`config.mk`:
```
export PLATFORM = ihp-sg13g2
export DESIGN_NAME = asynch_fifo
export DESIGN_NICKNAME = d
export VERILOG_FILES = /design/src/rtl/asynch_fifo_pkg.sv /design/src/rtl/fifo_mem.sv /design/src/rtl/asynch_fifo.sv
export SDC_FILE = /design/constraint.sdc
export NUM_CORES = 1
export LEC_CHECK = 0
export ABC_AREA = 1
export BUFFER_PORTS_ARGS = -buffer_cell sg13g2_buf_2
export CORE_MARGIN = 20
export CORE_UTILIZATION = 45
export CTS_CLUSTER_SIZE = 4
export DETAILED_ROUTE_END_ITERATION = 6
export PLACE_DENSITY_LB_ADDON = 0.15
export SLEW_MARGIN = 20
export SYNTH_ARGS = -nofsm -noshare
export SYNTH_HDL_FRONTEND = slang
export SYNTH_SLANG_ARGS = --single-unit
```
`constraint.sdc`:
```
create_clock -name clk -period 1.4 [get_ports clk]
set_clock_uncertainty 0.2 [all_clocks]
set_input_delay 0.42 -clock clk [delete_from_list [all_inputs] [get_ports clk]]
set_output_delay 0.42 -clock clk [all_outputs]
set_load 0.005 [all_outputs]
```
`src/rtl/asynch_fifo_pkg.sv`:
```
// Shared defaults and pointer-width helper for the single-clock FIFO.
package asynch_fifo_pkg;

   localparam int DEFAULT_DEPTH      = 16;
   localparam int DEFAULT_DATA_WIDTH = 8;

   // Address bits needed to index DEPTH entries; pointers carry one extra wrap bit.
   function automatic int ptr_width(input int depth);
      return $clog2(depth);
   endfunction

endpackage

```
`src/rtl/fifo_mem.sv`:
```
// FIFO storage: one synchronous write port and one registered synchronous read port.
module fifo_mem #(
   parameter int DEPTH      = 16,
   parameter int DATA_WIDTH = 8,
   parameter int ADDR_W     = $clog2(DEPTH)
) (
   input  logic                  clk,
   input  logic                  rst_n,
   input  logic                  wr_en,
   input  logic [ADDR_W-1:0]     wr_addr,
   input  logic [DATA_WIDTH-1:0] wr_data,
   input  logic                  rd_en,
   input  logic [ADDR_W-1:0]     rd_addr,
   output logic [DATA_WIDTH-1:0] rd_data
);

   logic [DATA_WIDTH-1:0] mem [DEPTH];

   // The array itself is never reset; only the output register is.
   always_ff @(posedge clk) begin
      if (wr_en) mem[wr_addr] <= wr_data;
   end

   always_ff @(posedge clk or negedge rst_n) begin
      if (!rst_n)     rd_data <= '0;
      else if (rd_en) rd_data <= mem[rd_addr];
   end

endmodule

```
`src/rtl/asynch_fifo.sv`:
```
// Single-clock FIFO: wrap-bit pointers, combinational full/empty, registered over/underflow.
module asynch_fifo
   import asynch_fifo_pkg::*;
#(
   parameter int DEPTH      = DEFAULT_DEPTH,
   parameter int DATA_WIDTH = DEFAULT_DATA_WIDTH
) (
   input  logic                  clk,
   input  logic                  rst_n,
   input  logic                  wr_en_i,
   input  logic [DATA_WIDTH-1:0] wdata_i,
   output logic                  full_o,
   output logic                  overflow_o,
   input  logic                  rd_en_i,
   output logic [DATA_WIDTH-1:0] rdata_o,
   output logic                  empty_o,
   output logic                  underflow_o
);

   localparam int PTR_W = ptr_width(DEPTH);
   localparam logic [PTR_W:0] PTR_ONE = {{PTR_W{1'b0}}, 1'b1};

   logic [PTR_W:0] wr_ptr;
   logic [PTR_W:0] rd_ptr;
   logic           wr_accept;
   logic           rd_accept;

   // Equal addresses mean empty when the wrap bits agree and full when they differ.
   assign empty_o   = (wr_ptr == rd_ptr);
   assign full_o    = (wr_ptr[PTR_W-1:0] == rd_ptr[PTR_W-1:0]) &&
                      (wr_ptr[PTR_W] != rd_ptr[PTR_W]);
   assign wr_accept = wr_en_i && !full_o;
   assign rd_accept = rd_en_i && !empty_o;

   always_ff @(posedge clk or negedge rst_n) begin
      if (!rst_n) begin
         wr_ptr      <= '0;
         rd_ptr      <= '0;
         overflow_o  <= 1'b0;
         underflow_o <= 1'b0;
      end else begin
         if (wr_accept) wr_ptr <= wr_ptr + PTR_ONE;
         if (rd_accept) rd_ptr <= rd_ptr + PTR_ONE;
         overflow_o  <= wr_en_i && full_o;
         underflow_o <= rd_en_i && empty_o;
      end
   end

   fifo_mem #(
      .DEPTH      (DEPTH),
      .DATA_WIDTH (DATA_WIDTH),
      .ADDR_W     (PTR_W)
   ) u_mem (
      .clk     (clk),
      .rst_n   (rst_n),
      .wr_en   (wr_accept),
      .wr_addr (wr_ptr[PTR_W-1:0]),
      .wr_data (wdata_i),
      .rd_en   (rd_accept),
      .rd_addr (rd_ptr[PTR_W-1:0]),
      .rd_data (rdata_o)
   );

endmodule

```
Yosys cells after proc, flatten, opt, wreduce, memory -nomap -nowiden
Memory sizes are Yosys's and may differ from the RTL's. A register that Yosys moved wholly into a read port is not among the register bits.
Cells that the tools add are included.
{"block": "word_totals", "ramBits": 128, "latchBits": 0, "elab_cells": 20, "romBits": 0, "memories": 1, "regBits": 12}
{"block": "classes", "n_eq_ne": 3, "multipliers": 0, "n_bitwise": 0, "n_lt_le_gt_ge": 0, "addsub": 2, "shifts": 0, "div_mod_pow": 0, "reduce_logical": 8, "mux": 2}
{"name": "u_mem.mem", "depth": 16, "word_bits": 8, "rd": 1, "rd_clocked_by_memory_dff": 1, "wr": 1, "line": "fifo_mem.sv:17", "text": "logic [DATA_WIDTH-1:0] mem [DEPTH];"}
{"op": "adder 5 x 1 -> 5 bit (second input constant)", "n": 2}
{"op": "equality test 5 bit", "n": 1}
{"op": "logical AND 1 bit", "n": 5}
{"op": "equality test 4 bit", "n": 1}
{"op": "zero test 1 bit", "n": 3}
{"op": "2-to-1 mux 1 bit", "n": 2}
{"op": "inequality test 1 bit", "n": 1}

Depth between registers and ports, before layout
Gate-level depths: netlist (run 1).
{"block": "depth", "depth_word": 6, "ltp_mapped": 11}

Modules after synthesis
Synthesis (run 1) repeated with hierarchy kept, for this count alone.
{"block": "unflattened", "hier_cells": 897, "area_unflattened_um2": 13655.2}
{"mod": "fifo_mem", "area_each_um2": 12448.6, "cells_each": 812, "instances": 1}
{"mod": "asynch_fifo", "area_each_um2": 1206.6, "cells_each": 85, "instances": 1}

Least setup slack after synthesis (run 1)
OpenSTA, ideal clock, no wires.
{"block": "synth_path", "path_kind": "reg2reg", "from": "register rd_ptr[3]", "to": "register wr_ptr[4]", "path_buffers": 2, "t_arrival_ns": 1.037, "stages_incl_launch_ff": 11, "path_slack_ns": 0.040, "setup_ns": 0.123, "required_time_ns": 1.077, "period_less_slack_ns": 1.360, "path_cell_list": "dfrbpq_1 -> buf_16 -> xnor2_1 -> nand2_2 -> nor2_2 -> nand2_2 -> nand2_2 -> nor2_2 -> nand2_2 -> buf_8 -> xnor2_1"}
{"block": "synth_via", "elab_chain_cells": 4}
{"element": "from (decl)", "line": "asynch_fifo.sv:24", "text": "logic [PTR_W:0] rd_ptr;"}
{"element": "from (signal assigned)", "line": "asynch_fifo.sv:43", "text": "if (rd_accept) rd_ptr <= rd_ptr + PTR_ONE;"}
{"element": "equality test 4 bit", "line": "asynch_fifo.sv:30", "text": "assign full_o = (wr_ptr[PTR_W-1:0] == rd_ptr[PTR_W-1:0]) &&"}
{"element": "logical AND 1 bit", "line": "asynch_fifo.sv:30"}
{"element": "zero test 1 bit", "line": "asynch_fifo.sv:32", "text": "assign wr_accept = wr_en_i && !full_o;"}
{"element": "logical AND 1 bit", "line": "asynch_fifo.sv:32"}
{"element": "to (signal assigned)", "line": "asynch_fifo.sv:42", "text": "if (wr_accept) wr_ptr <= wr_ptr + PTR_ONE;"}
{"element": "to (decl)", "line": "asynch_fifo.sv:23", "text": "logic [PTR_W:0] wr_ptr;"}
Every way passes these cells.
A chain may end at the register's enable or synchronous reset.

Worst setup path in the final report (run 1)
{"block": "layout_path", "from": "register rd_ptr[1]", "to": "output port empty_o"}
{"block": "layout_via", "elab_chain_cells": 1}
{"element": "equality test 5 bit", "line": "asynch_fifo.sv:29", "text": "assign empty_o = (wr_ptr == rd_ptr);"}
{"element": "to (decl)", "line": "asynch_fifo.sv:16", "text": "output logic empty_o,"}
Every way passes these cells.

==> reports/summary.md, run 1 <==
Detailed placement finished with a half-perimeter wire length of 21,300 µm. Type of the most critical hold path: in2reg. Leaving out fill and tap cells, the most frequent cells in the layout are 170 x nand2_1, 143 x dfrbpq_1, 128 x tiehi. For this run, the share of the core covered by cells in the final layout is 62.2%. The maximum number of pins on one net before global-route repair was 17; the count of vias placed by the detailed router was 6,318. The share of the synthesized area in the top cell type is 55.8%, and the achievable clock frequency is 601 MHz. TritonCTS built the clock tree. The finished cells cover 17,500 µm².

Setup violations remaining at the end of the flow were counted as 136. Once detail routing completed, the nets flagged for antenna violations numbered 0. Once the floorplan was initialized, standard cells occupied 46.1% of the core. STA classifies the critical path endpoint as a primary output. The synthesized netlist devotes 10.2% of its cell area to compound gates.

The worst IR drop on VDD was 14,000 µV; the mux share of post-synthesis cell area was 0%. The tools report the clock latency on the worst-skew pair as 0.37 ns. After synthesis, the cell types taking the most area are dfrbpq_1 56%, nand2_1 11%, nand3_1 7.7%. Setup repair after global routing could not meet its margin everywhere.

The run gives 0 as the number of failing hold endpoints at the final stage. In this run the mean area of a mapped cell was 16.0 µm². The run gives 0.0674 ns as the tightest hold margin.

The run finished, with violations left. The logs give 1 for the max-fanout violation count and 0 for the antenna diode count. The flop and latch count out of synthesis is 148.

The worst setup path is of the reg2out kind. Wires add up to 28,500 µm. In the global route stage, overall resource usage came out at 8.74%.

The die is 210 µm tall. The synthesized instance count is 812, and the clock buffer count from CTS is 49. The detailed router finished its first iteration with 274 violations. For the warning count from the yosys run, the log shows 1. The area fraction in and, or, nand and nor cells after synthesis was 26.9%; the XOR/XNOR share of the synthesized area was 1.34%.

The number of violations of the max-capacitance limit was 0. Cells with a size suffix above 1 make up 21.5% of the layout. The filler cells instantiated in the layout total 1,477. The global-route congestion overflow total is 0.

The number of pins exceeding their max-slew limit in the final report was 0; the number of library cell types mapped by synthesis was 22. The most critical setup path has its startpoint at rd_ptr[1]. The layout overhead on the synthesized area is 35.1%, and the TritonCTS sink count is 148. For this design the ratio of total power to cell area is 1130 nW/µm². The longest clock path from root to sink contains 3 buffers.

After synthesis, the largest family of logic cells by area is simple AND/OR/NAND/NOR gates. After synthesis, flip-flops and latches occupy 55.8% of the total area. Largest stage delay on the critical path: 0.21 ns. The CTS H-tree depth was 5. The via count of the first global-routing pass is 6,419, and the setup total negative slack is -8.07 ns. For this design the static power due to leakage is 0.793 µW. The number of input and output port buffers inserted is 23. For the count of standard-cell rows, the log shows 44. The checks that failed: fanout limit, setup timing. The max-slew headroom at the worst pin is 86.7%, and the number of antenna violations at the first check in global routing is 0. Routability-driven placement finished with a final weighted congestion of 0.484. The maximum fanout along the worst path works out to 2.

The number of nets in the final layout came out at 1,133. Summing every instance area after synthesis gives 13,000 µm². The number of placed I/O pins was 24. The tools report the worst reg2reg path startpoint as rd_ptr[1]. The critical path's slowest cell is dfrbpq_2. The tools report the total die area as 44,000 µm². In this run the horizontal extent of the chip is 210 µm. Among the stages of the critical path, the cell type that occurs most often is nand2_2. The run gives -0.265 ns as the worst setup slack after layout. After clock tree synthesis, the clock-pin slew on the worst setup and hold paths is 0.03 ns. The design received a total of 0 well taps at floorplan. The run gives 28,200 µm² as the core outline area. The worst path uses 119% of the clock period. The cell sitting at the root of the clock tree is a buf_8.

Pin slew with the least headroom to its limit: 0.335 ns. The logs give 15,100 µm² for the standard cell area after detailed placement and 43,400 µm for the wire length of the first global-routing pass. Data on the critical path is required at its endpoint by 0.78 ns. The detail-routed net length per standard cell was 25.2 µm; the first-pass iteration count of the detailed router was 4.

Cell taking the most area after synthesis: dfrbpq_1. For the worst setup path, the data arrival time is 1.05 ns. Walking the worst path, the cells encountered are xnor2_1 > nand2_2 > nor2_2 > nand2_2 > inv_2 > buf_2.

The worst setup path is launched from a flip-flop. The library cell used most frequently in the layout, excluding fill and tap cells, is nand2_1. The origin of the worst min-delay path is wdata_i[2]. Across all register-to-register paths, the minimum setup slack is -0.12 ns. The post-layout minimum cycle time was 1.67 ns; the detailed-route vias per instance was 5.59. The tools report the remaining routing DRC violations as 0.
[kinds of logic after synthesis]
logic type                Yosys count
other                               1
DFF                               148
buffers and inverters              82
xor gates and xnor gates           12
and+or+nand+nor                   424
AOI/OAI and AO/OA                 145
[registers in the layout (all words and copies together) (netlist names)]
name           flops
u_mem.rd_data      8
rd_ptr             5
overflow_o         1
u_mem.mem        128
wr_ptr             5
underflow_o        1
[synthesized netlist by cell type]
cell type	number
nor3_1	4
buf_1	34
nand2_1	201
a21oi_1	41
dfrbpq_1	148
nand2b_1	62
buf_4	12
buf_16	1
inv_1	25
nor2_2	4
nand2_2	18
and2_1	7
xnor2_1	12
buf_8	3
tiehi	1
nand3_1	110
inv_2	1
buf_2	6
nor2_1	16
o21ai_1	100
nor2b_1	2
a22oi_1	4
[worst max-delay path: cells and delay by family (launching register included)]
family	cells	cell delay (ns)
buf+inv	2	0.11
xor+xnor	1	0.10
simple gates	3	0.25
flops	1	0.21
[final cells by class]
cell class                      instances  area (µm²)  share of cell area [%]
Tie cell                              128         929                    5.30
Inverter                               26         154                   0.880
Clock buffer                           49        1500                    8.58
Sequential cell                       148        7260                    41.4
Timing Repair Buffer                  187        2450                    14.0
Clock inverter                         12        65.3                   0.373
Multi-Input combinational cell        581        5170                    29.5
[power breakdown]
part	internal, µW	switching, µW	total [µW]
clock	3410	1520	4930
combinational	2800	3090	5890
sequential	8360	676	9040
total	14600	5280	19900
[path summary, 6_finish.rpt]
path,end,cells past startpoint
setup reg to reg,u_mem.mem[8][0],11
hold reg to reg,u_mem.mem[8][6],2
min in group asynchronous,wr_ptr[1],1
max in group asynchronous,u_mem.rd_data[0],2
setup / recovery,empty_o,6
hold / removal,u_mem.mem[1][2],3
[metal layers]
layer | part of all wire (%) | wire, µm | vias up | GRT usage (%)
Metal3 | 43 | 12200 | 133 | 13.5
Metal5 | 0.014 | 4 | - | 0
Metal4 | 4.6 | 1310 | 2 | 0.191
Metal2 | 52 | 14900 | 2890 | 22.3
Metal1 | - | - | 3293 | -
[stage by stage]
stage,setup WS (ns),instances,total power (µW)
2_1_floorplan,0.0402,939,12000
3_3_place_gp,-0.0780,1053,14200
3_5_place_dp,-0.0926,1053,14300
4_1_cts,-0.277,1127,19700
5_1_grt,-0.337,1131,20800
6_report,-0.265,1131,19900
[what timing repair did]
item / CTS / global route
pin swaps: 29 / 17
hold endpoints to repair: 1 / 0
gates resized for setup: 84 / 34
hold buffers: 1 / 0
endpoints found under the setup margin: 135 / 144
setup buffers: 16 / 5
No activity file was read; power rests on OpenSTA's default activity.
==> run 2: changes to the inputs <==
REMOVE_ABC_BUFFERS = 1   (was not set)
==> reports/summary.md, run 2 (same netlist as run 1, synthesis figures left out) <==
The tightest hold path in the finished design has a slack of 0.0563 ns. The tools report the max-fanout violation count as 1. Compared with the post-synthesis result, the final layout area differs by 37.3%. The tools report the residual antenna-violating net count after detailed routing as 0. The tools report the HPWL after detailed placement as 21,500 µm. The iteration-0 DRC count of the detailed router was 285; the die outline width was 210 µm. The die covers 44,000 µm². The worst register-to-register path begins at rd_ptr[4]. The clock passes through at most 3 buffers. For the TritonCTS sink count, the log shows 148.

The run finished, with violations left. Adding up every negative setup slack in the final design gives -18.74 ns. Achievable clock frequency: 577 MHz. The arrival time reported for the critical path endpoint came out at 1.11 ns.

The logic depth of the worst register-to-register path works out to 11. The class of the most critical setup path was reg2out. Measured against its own limit, the worst slew margin works out to 90.3%. The die span in y works out to 210 µm. Termination of the worst setup path: full_o. The detail-routed net length per standard cell is 25.5 µm. The tools report the endpoint type of the worst setup path as a primary output.

The detailed router put a total of 14,800 µm of wire on Metal2. The largest stage delay on the critical path is 0.20 ns, and the number of tap cells added at floorplan is 0. For the pin with the worst max-slew slack, the measured transition is 0.244 ns.

The run gives 0.505 as the final estimated routing congestion in global placement. The count of standard-cell rows came out at 44. By instance count, the cell type seen most on the critical path is buf_2.

Launching element of the worst setup path: wr_ptr[1]. For the count of hold-fix buffers inserted at cts, the log shows 0. The largest registers in the layout are u_mem.mem: 128 flops, u_mem.rd_data: 8 flops. For this design, the slowest cell found on the critical path is dfrbpq_1.

TritonCTS built the clock tree. The run gives 1,142 as the number of nets in the final layout. The tools report the wire length of the first global-routing pass as 43,300 µm.

The Metal4 wire length was 858 µm; the number of violations of the max-capacitance limit was 0. The clock-pin slew on the worst setup and hold paths was 0.03 ns; the standard cell area after detailed placement was 15,200 µm². The top register by number of flip-flops was u_mem.mem.

The detailed-route vias per instance is 5.53, and the remaining routing DRC violations is 0. The number of failing hold endpoints at the final stage is 0. The clock tree synthesis step divided the H-tree into 5 levels. The number of input and output port buffers inserted was 23; the maximum fanout along the worst path was 2. The first-pass iteration count of the detailed router was 4; the core outline area was 28,200 µm². Buffers inserted during clock tree synthesis total 49. Setup repair after global routing could not meet its margin everywhere.

The library cells used most frequently in the layout, excluding fill and tap cells, are 181 x nand2_1, 144 x dfrbpq_1, 128 x tiehi. Counting I/O delays and the setup requirement, the final critical path takes 1.73 ns. The worst setup slack after layout came out at -0.334 ns. Data on the critical path is required at its endpoint by 0.78 ns. The number of antenna violations at the first check in global routing was 0. The clock reaches the later pin of the worst-skew pair after 0.37 ns.

The via count of the first global-routing pass came out at 6,477. The final reports fail on fanout limit, setup timing. The final layout contains routed wiring with a total length of 29,100 µm.

The worst setup slack for register-to-register paths is -0.20 ns, and the portion of the clock cycle consumed by the worst path in the final layout is 124%. Capture point of the worst reg-to-reg path: u_mem.mem[13][1]. The register with the most flip-flops in the layout has 128 of them.

VDD sags by at most 16,400 µV. STA classifies the critical path startpoint as a flip-flop. The critical path goes through xnor2_1 > nand2_2 > nor3_2 > buf_2 > buf_2. Entering global routing, the biggest net connects 17 pins. Of the cells placed in the final design, the portion with a size suffix greater than 1 is 21.1%.

The number of pins exceeding their max-slew limit in the final report came out at 0. The number of antenna diodes in the final layout is 0. Pin placement for this block handled 24 I/O pins. For this design the ratio of total power to cell area is 1130 nW/µm². Type of the most critical hold path: in2reg. Root buffer selected by CTS: buf_8.

With fillers left out, the area of the finished cells amounts to 17,800 µm². Global routing used 8.76% of the available tracks across all layers. The global-route congestion overflow total came out at 0. Summed over all nets, wire length on Metal3 after detailed routing comes to 13,400 µm. The routed layout has 6,305 vias. The most common library cell in the layout ignoring fill and taps was nand2_1. The starting density of the core was 46.1%.

The tools report the static leakage as 0.787 µW. The final number of setup-violating endpoints was 138.
==> run 2: cell type report <==
class,count,area (µm²)
timing repair buffer,196,2800
tie,128,929
clock buffer,49,1500
inverter,26,149
fill,1428,10400
multi-input combinational,581,5120
clock inverter,12,65.3
sequential,148,7260
==> run 2: routing by layer <==
metal | share of wire, % | up-vias | GRT usage (%)
Metal1 | - | 3320 | -
Metal2 | 51 | 2848 | 21.0
Metal3 | 46 | 137 | 14.6
Metal4 | 3.0 | 0 | 0.0201
Metal5 | 0 | - | 0
==> run 2: critical path: cells and delay by family (launching register included) <==
kind	cells	cell delay, ns
buf+inv	2	0.18
xor+xnor	1	0.14
flops	1	0.20
simple gates	2	0.22
==> run 2: through the flow <==
step	setup slack, ns	total power, µW	cells	utilization (%)
2_1_floorplan	-0.674	11700	883	-
3_3_place_gp	-0.0721	14300	1051	54.1
3_5_place_dp	-0.111	14400	1051	54.1
4_1_cts	-0.302	19600	1131	61.4
5_1_grt	-0.428	21200	1140	63.2
6_report	-0.334	20200	1140	63.2
==> run 2: worst min-delay path by stage <==
stage	from	end	slack, ns	cells after the start
6_report	rd_en_i	underflow_o	0.06	2
5_1_grt	rd_en_i	underflow_o	0.04	2
4_1_cts	rd_en_i	underflow_o	0.04	2
3_5_place_dp	u_mem.mem[1][3]	u_mem.mem[1][3]	0.08	2
3_3_place_gp	u_mem.mem[1][2]	u_mem.mem[1][2]	0.07	2
2_1_floorplan	u_mem.mem[13][0]	u_mem.mem[13][0]	0.06	2
==> run 2: timing repair <==
action                                  in CTS  in global routing
setup buffers                               19                 13
pin swaps                                   44                 39
gates resized for setup                     42                 60
endpoints found under the setup margin      90                145
==> run 2: report_power, final <==
group,internal [µW],switching [µW]
registers,8360,643
logic,3070,3200
clock network,3410,1520
==> run 3: changes to the inputs <==
RECOVER_POWER = 50   (was not set)
==> reports/summary.md, run 3 (same netlist as run 1, synthesis figures left out) <==
At the placement stage, the worst setup path has a slack of -0.111 ns. After detailed routing, the number of remaining DRC violations is 0. Number of input and output port buffers inserted: 23.

Dividing the detail-routed via count by the number of cells gives 5.53. The initial utilization of the core area, before any placement, comes to 46.1%. The proportion of total power due to net switching works out to 26.6%. Wire length of the first global-routing pass: 43,300 µm. The die span in y was 210 µm; the first-pass iteration count of the detailed router was 4. The worst IR drop on VDD is 16,400 µV, and the total die area is 44,000 µm².

For the worst setup slack after layout, the log shows -0.334 ns. Timing would allow up to 577 MHz. The clock share of power is 24.4%, and the number of antenna violations at the first check in global routing is 0. The clock latency on the worst-skew pair is 0.37 ns.

The share of power burned in registers came out at 44.5%. The final critical path takes up 124% of the cycle. The global-route total usage across every layer was 8.76%.

At the pin with the least slew margin, the transition time is 0.244 ns. STA classifies the critical path endpoint as a primary output. The most common library cell in the layout ignoring fill and taps is nand2_1. On the final layout, the worst hold slack is 0.0563 ns.

Setup slack on the worst reg-to-reg path comes out at -0.20 ns. Top register by number of flip-flops: u_mem.mem. The post-layout minimum cycle time came out at 1.73 ns. STA classifies the critical path startpoint as a flip-flop.

Measured along the x axis, the die boundary spans 210 µm. The logs give 28,200 µm² for the core outline area and 6,477 for the via count of the first global-routing pass. The CTS H-tree depth is 5. The required time reported for the critical path endpoint is 0.78 ns. Data on the critical path arrives at its endpoint at 1.11 ns. The logic depth of the worst register-to-register path is 11, and the TritonCTS sink count is 148.

The area growth from synthesis to layout is 37.3%. The tools report the max-fanout violation count as 1. In this run the most critical hold path is launched from rd_en_i.

For this design the ratio of total power to cell area is 1130 nW/µm². The floorplan has 44 rows. In this run the critical register-to-register path is captured at u_mem.mem[13][1]. The worst reg2reg path startpoint is rd_ptr[4]. The maximum fanout along the worst path came out at 2.

Of the cells placed in the final design, the portion with a size suffix greater than 1 is 21.0%. Detail-routed net length per standard cell: 25.5 µm. The iteration-0 DRC count of the detailed router came out at 286. 24 I/O pins were placed.

TritonCTS built the clock tree. The static leakage was 0.787 µW. The longest clock path from root to sink contains 3 buffers. The worst hold path endpoint is underflow_o. The run finished, with violations left.

The final reports fail on fanout limit, setup timing. Setup repair after global routing could not meet its margin everywhere. Total wirelength of the detailed-routed design: 29,100 µm.

The tools report the root buffer selected by CTS as buf_8. The number of tap cells added at floorplan was 0. Detailed routing inserted a total of 6,307 vias.

For this design the total switching power over the nets is 5370 µW. The residual antenna-violating net count after detailed routing was 0; the number of stages on the worst hold path was 2. The class of the most critical setup path is reg2out. The antenna diode count was 0. The largest registers in the layout are u_mem.mem: 128 flops, u_mem.rd_data: 8 flops.

Once layout is complete, the utilization of the core stands at 63.2%. The clock-pin slew on the worst setup and hold paths is 0.03 ns, and the number of failing hold endpoints at the final stage is 0. Entering global routing, the biggest net connects 17 pins.

The congestion estimate from routability-driven global placement came to 0.505. The logs give 49 for the clock buffer count from CTS and 21,500 µm for the HPWL after detailed placement. The setup total negative slack came out at -18.73 ns. The global-route congestion overflow total is 0, and the flip-flop count of the largest register after layout is 128. Setup violations remaining at the end of the flow were counted as 138. The number of pins exceeding their max-slew limit in the final report was 0.

The type of the most critical hold path was in2reg. The logs give 90.3% for the max-slew headroom at the worst pin and 31.0% for the combinational cell fraction of total power. The total internal power is 14,800 µW. In the layout the commonest cells are 181 x nand2_1, 144 x dfrbpq_1, 128 x tiehi. The number of nets in the final layout came out at 1,142. For the number of violations of the max-capacitance limit, the log shows 0.
-- run 3: cell types whose count changed in the layout (fill, tap and decap cells not counted) --
cell / before / now
buf_1: 66 / 67
buf_2: 48 / 47
-- run 3: layout make-up --
| cell class | count | area [µm²] |
|---|---|---|
| Clock buffer | 49 | 1500 |
| Multi-Input combinational cell | 581 | 5120 |
| Inverter | 26 | 149 |
| Sequential cell | 148 | 7260 |
| Tie cell | 128 | 929 |
| Timing Repair Buffer | 196 | 2800 |
| Clock inverter | 12 | 65.3 |
| Fill cell | 1429 | 10400 |
-- run 3: metrics by stage --
step / instance area [µm²] / power [µW] / instances
2_1_floorplan: 13300 / 11700 / 883
3_3_place_gp: 15200 / 14300 / 1051
3_5_place_dp: 15200 / 14400 / 1051
4_1_cts: 17300 / 19600 / 1131
5_1_grt: 17800 / 21200 / 1140
6_report: 17800 / 20200 / 1140
-- run 3: critical path, cell delays in order (launching register included) --
cell	delay, ns
dfrbpq_1	0.20
xnor2_1	0.14
nand2_2	0.10
nor3_2	0.12
buf_2	0.11
buf_2	0.07
-- run 3: timing repair --
action	4_1_cts	5_1_grt
resized for setup	42	60
hold buffers	0	0
setup buffers	19	13
pin swaps	44	39
setup endpoints to repair	90	145
-- run 3: worst max-delay path by stage --
stage	to	from	slack (ns)	cells past startpoint
after floorplan	u_mem.mem[13][0]	rd_ptr[0]	-0.67	8
after global placement	wr_ptr[4]	wr_en_i	-0.07	6
after detailed placement	u_mem.mem[13][7]	wr_en_i	-0.11	7
after CTS	full_o	rd_ptr[2]	-0.30	5
after global routing	full_o	wr_ptr[1]	-0.43	5
final	full_o	wr_ptr[1]	-0.33	5
-- run 3: power by group through the flow --
stage / clock, µW / sequential [µW] / combinational (µW)
2_1_floorplan: 0 / 8900 / 2800
3_3_place_gp: 0 / 8990 / 5280
3_5_place_dp: 0 / 9020 / 5350
4_1_cts: 4970 / 9000 / 5680
5_1_grt: 5170 / 9130 / 6860
6_report: 4940 / 9000 / 6270
-- run 3: routing by layer --
metal	wire length, µm	up-vias	GRT usage (%)	share of wire (%)
Metal2	14800	2848	21.0	51
Metal1	-	3320	-	-
Metal4	865	0	0.0201	3.0
Metal5	0	-	0	0
Metal3	13400	139	14.6	46
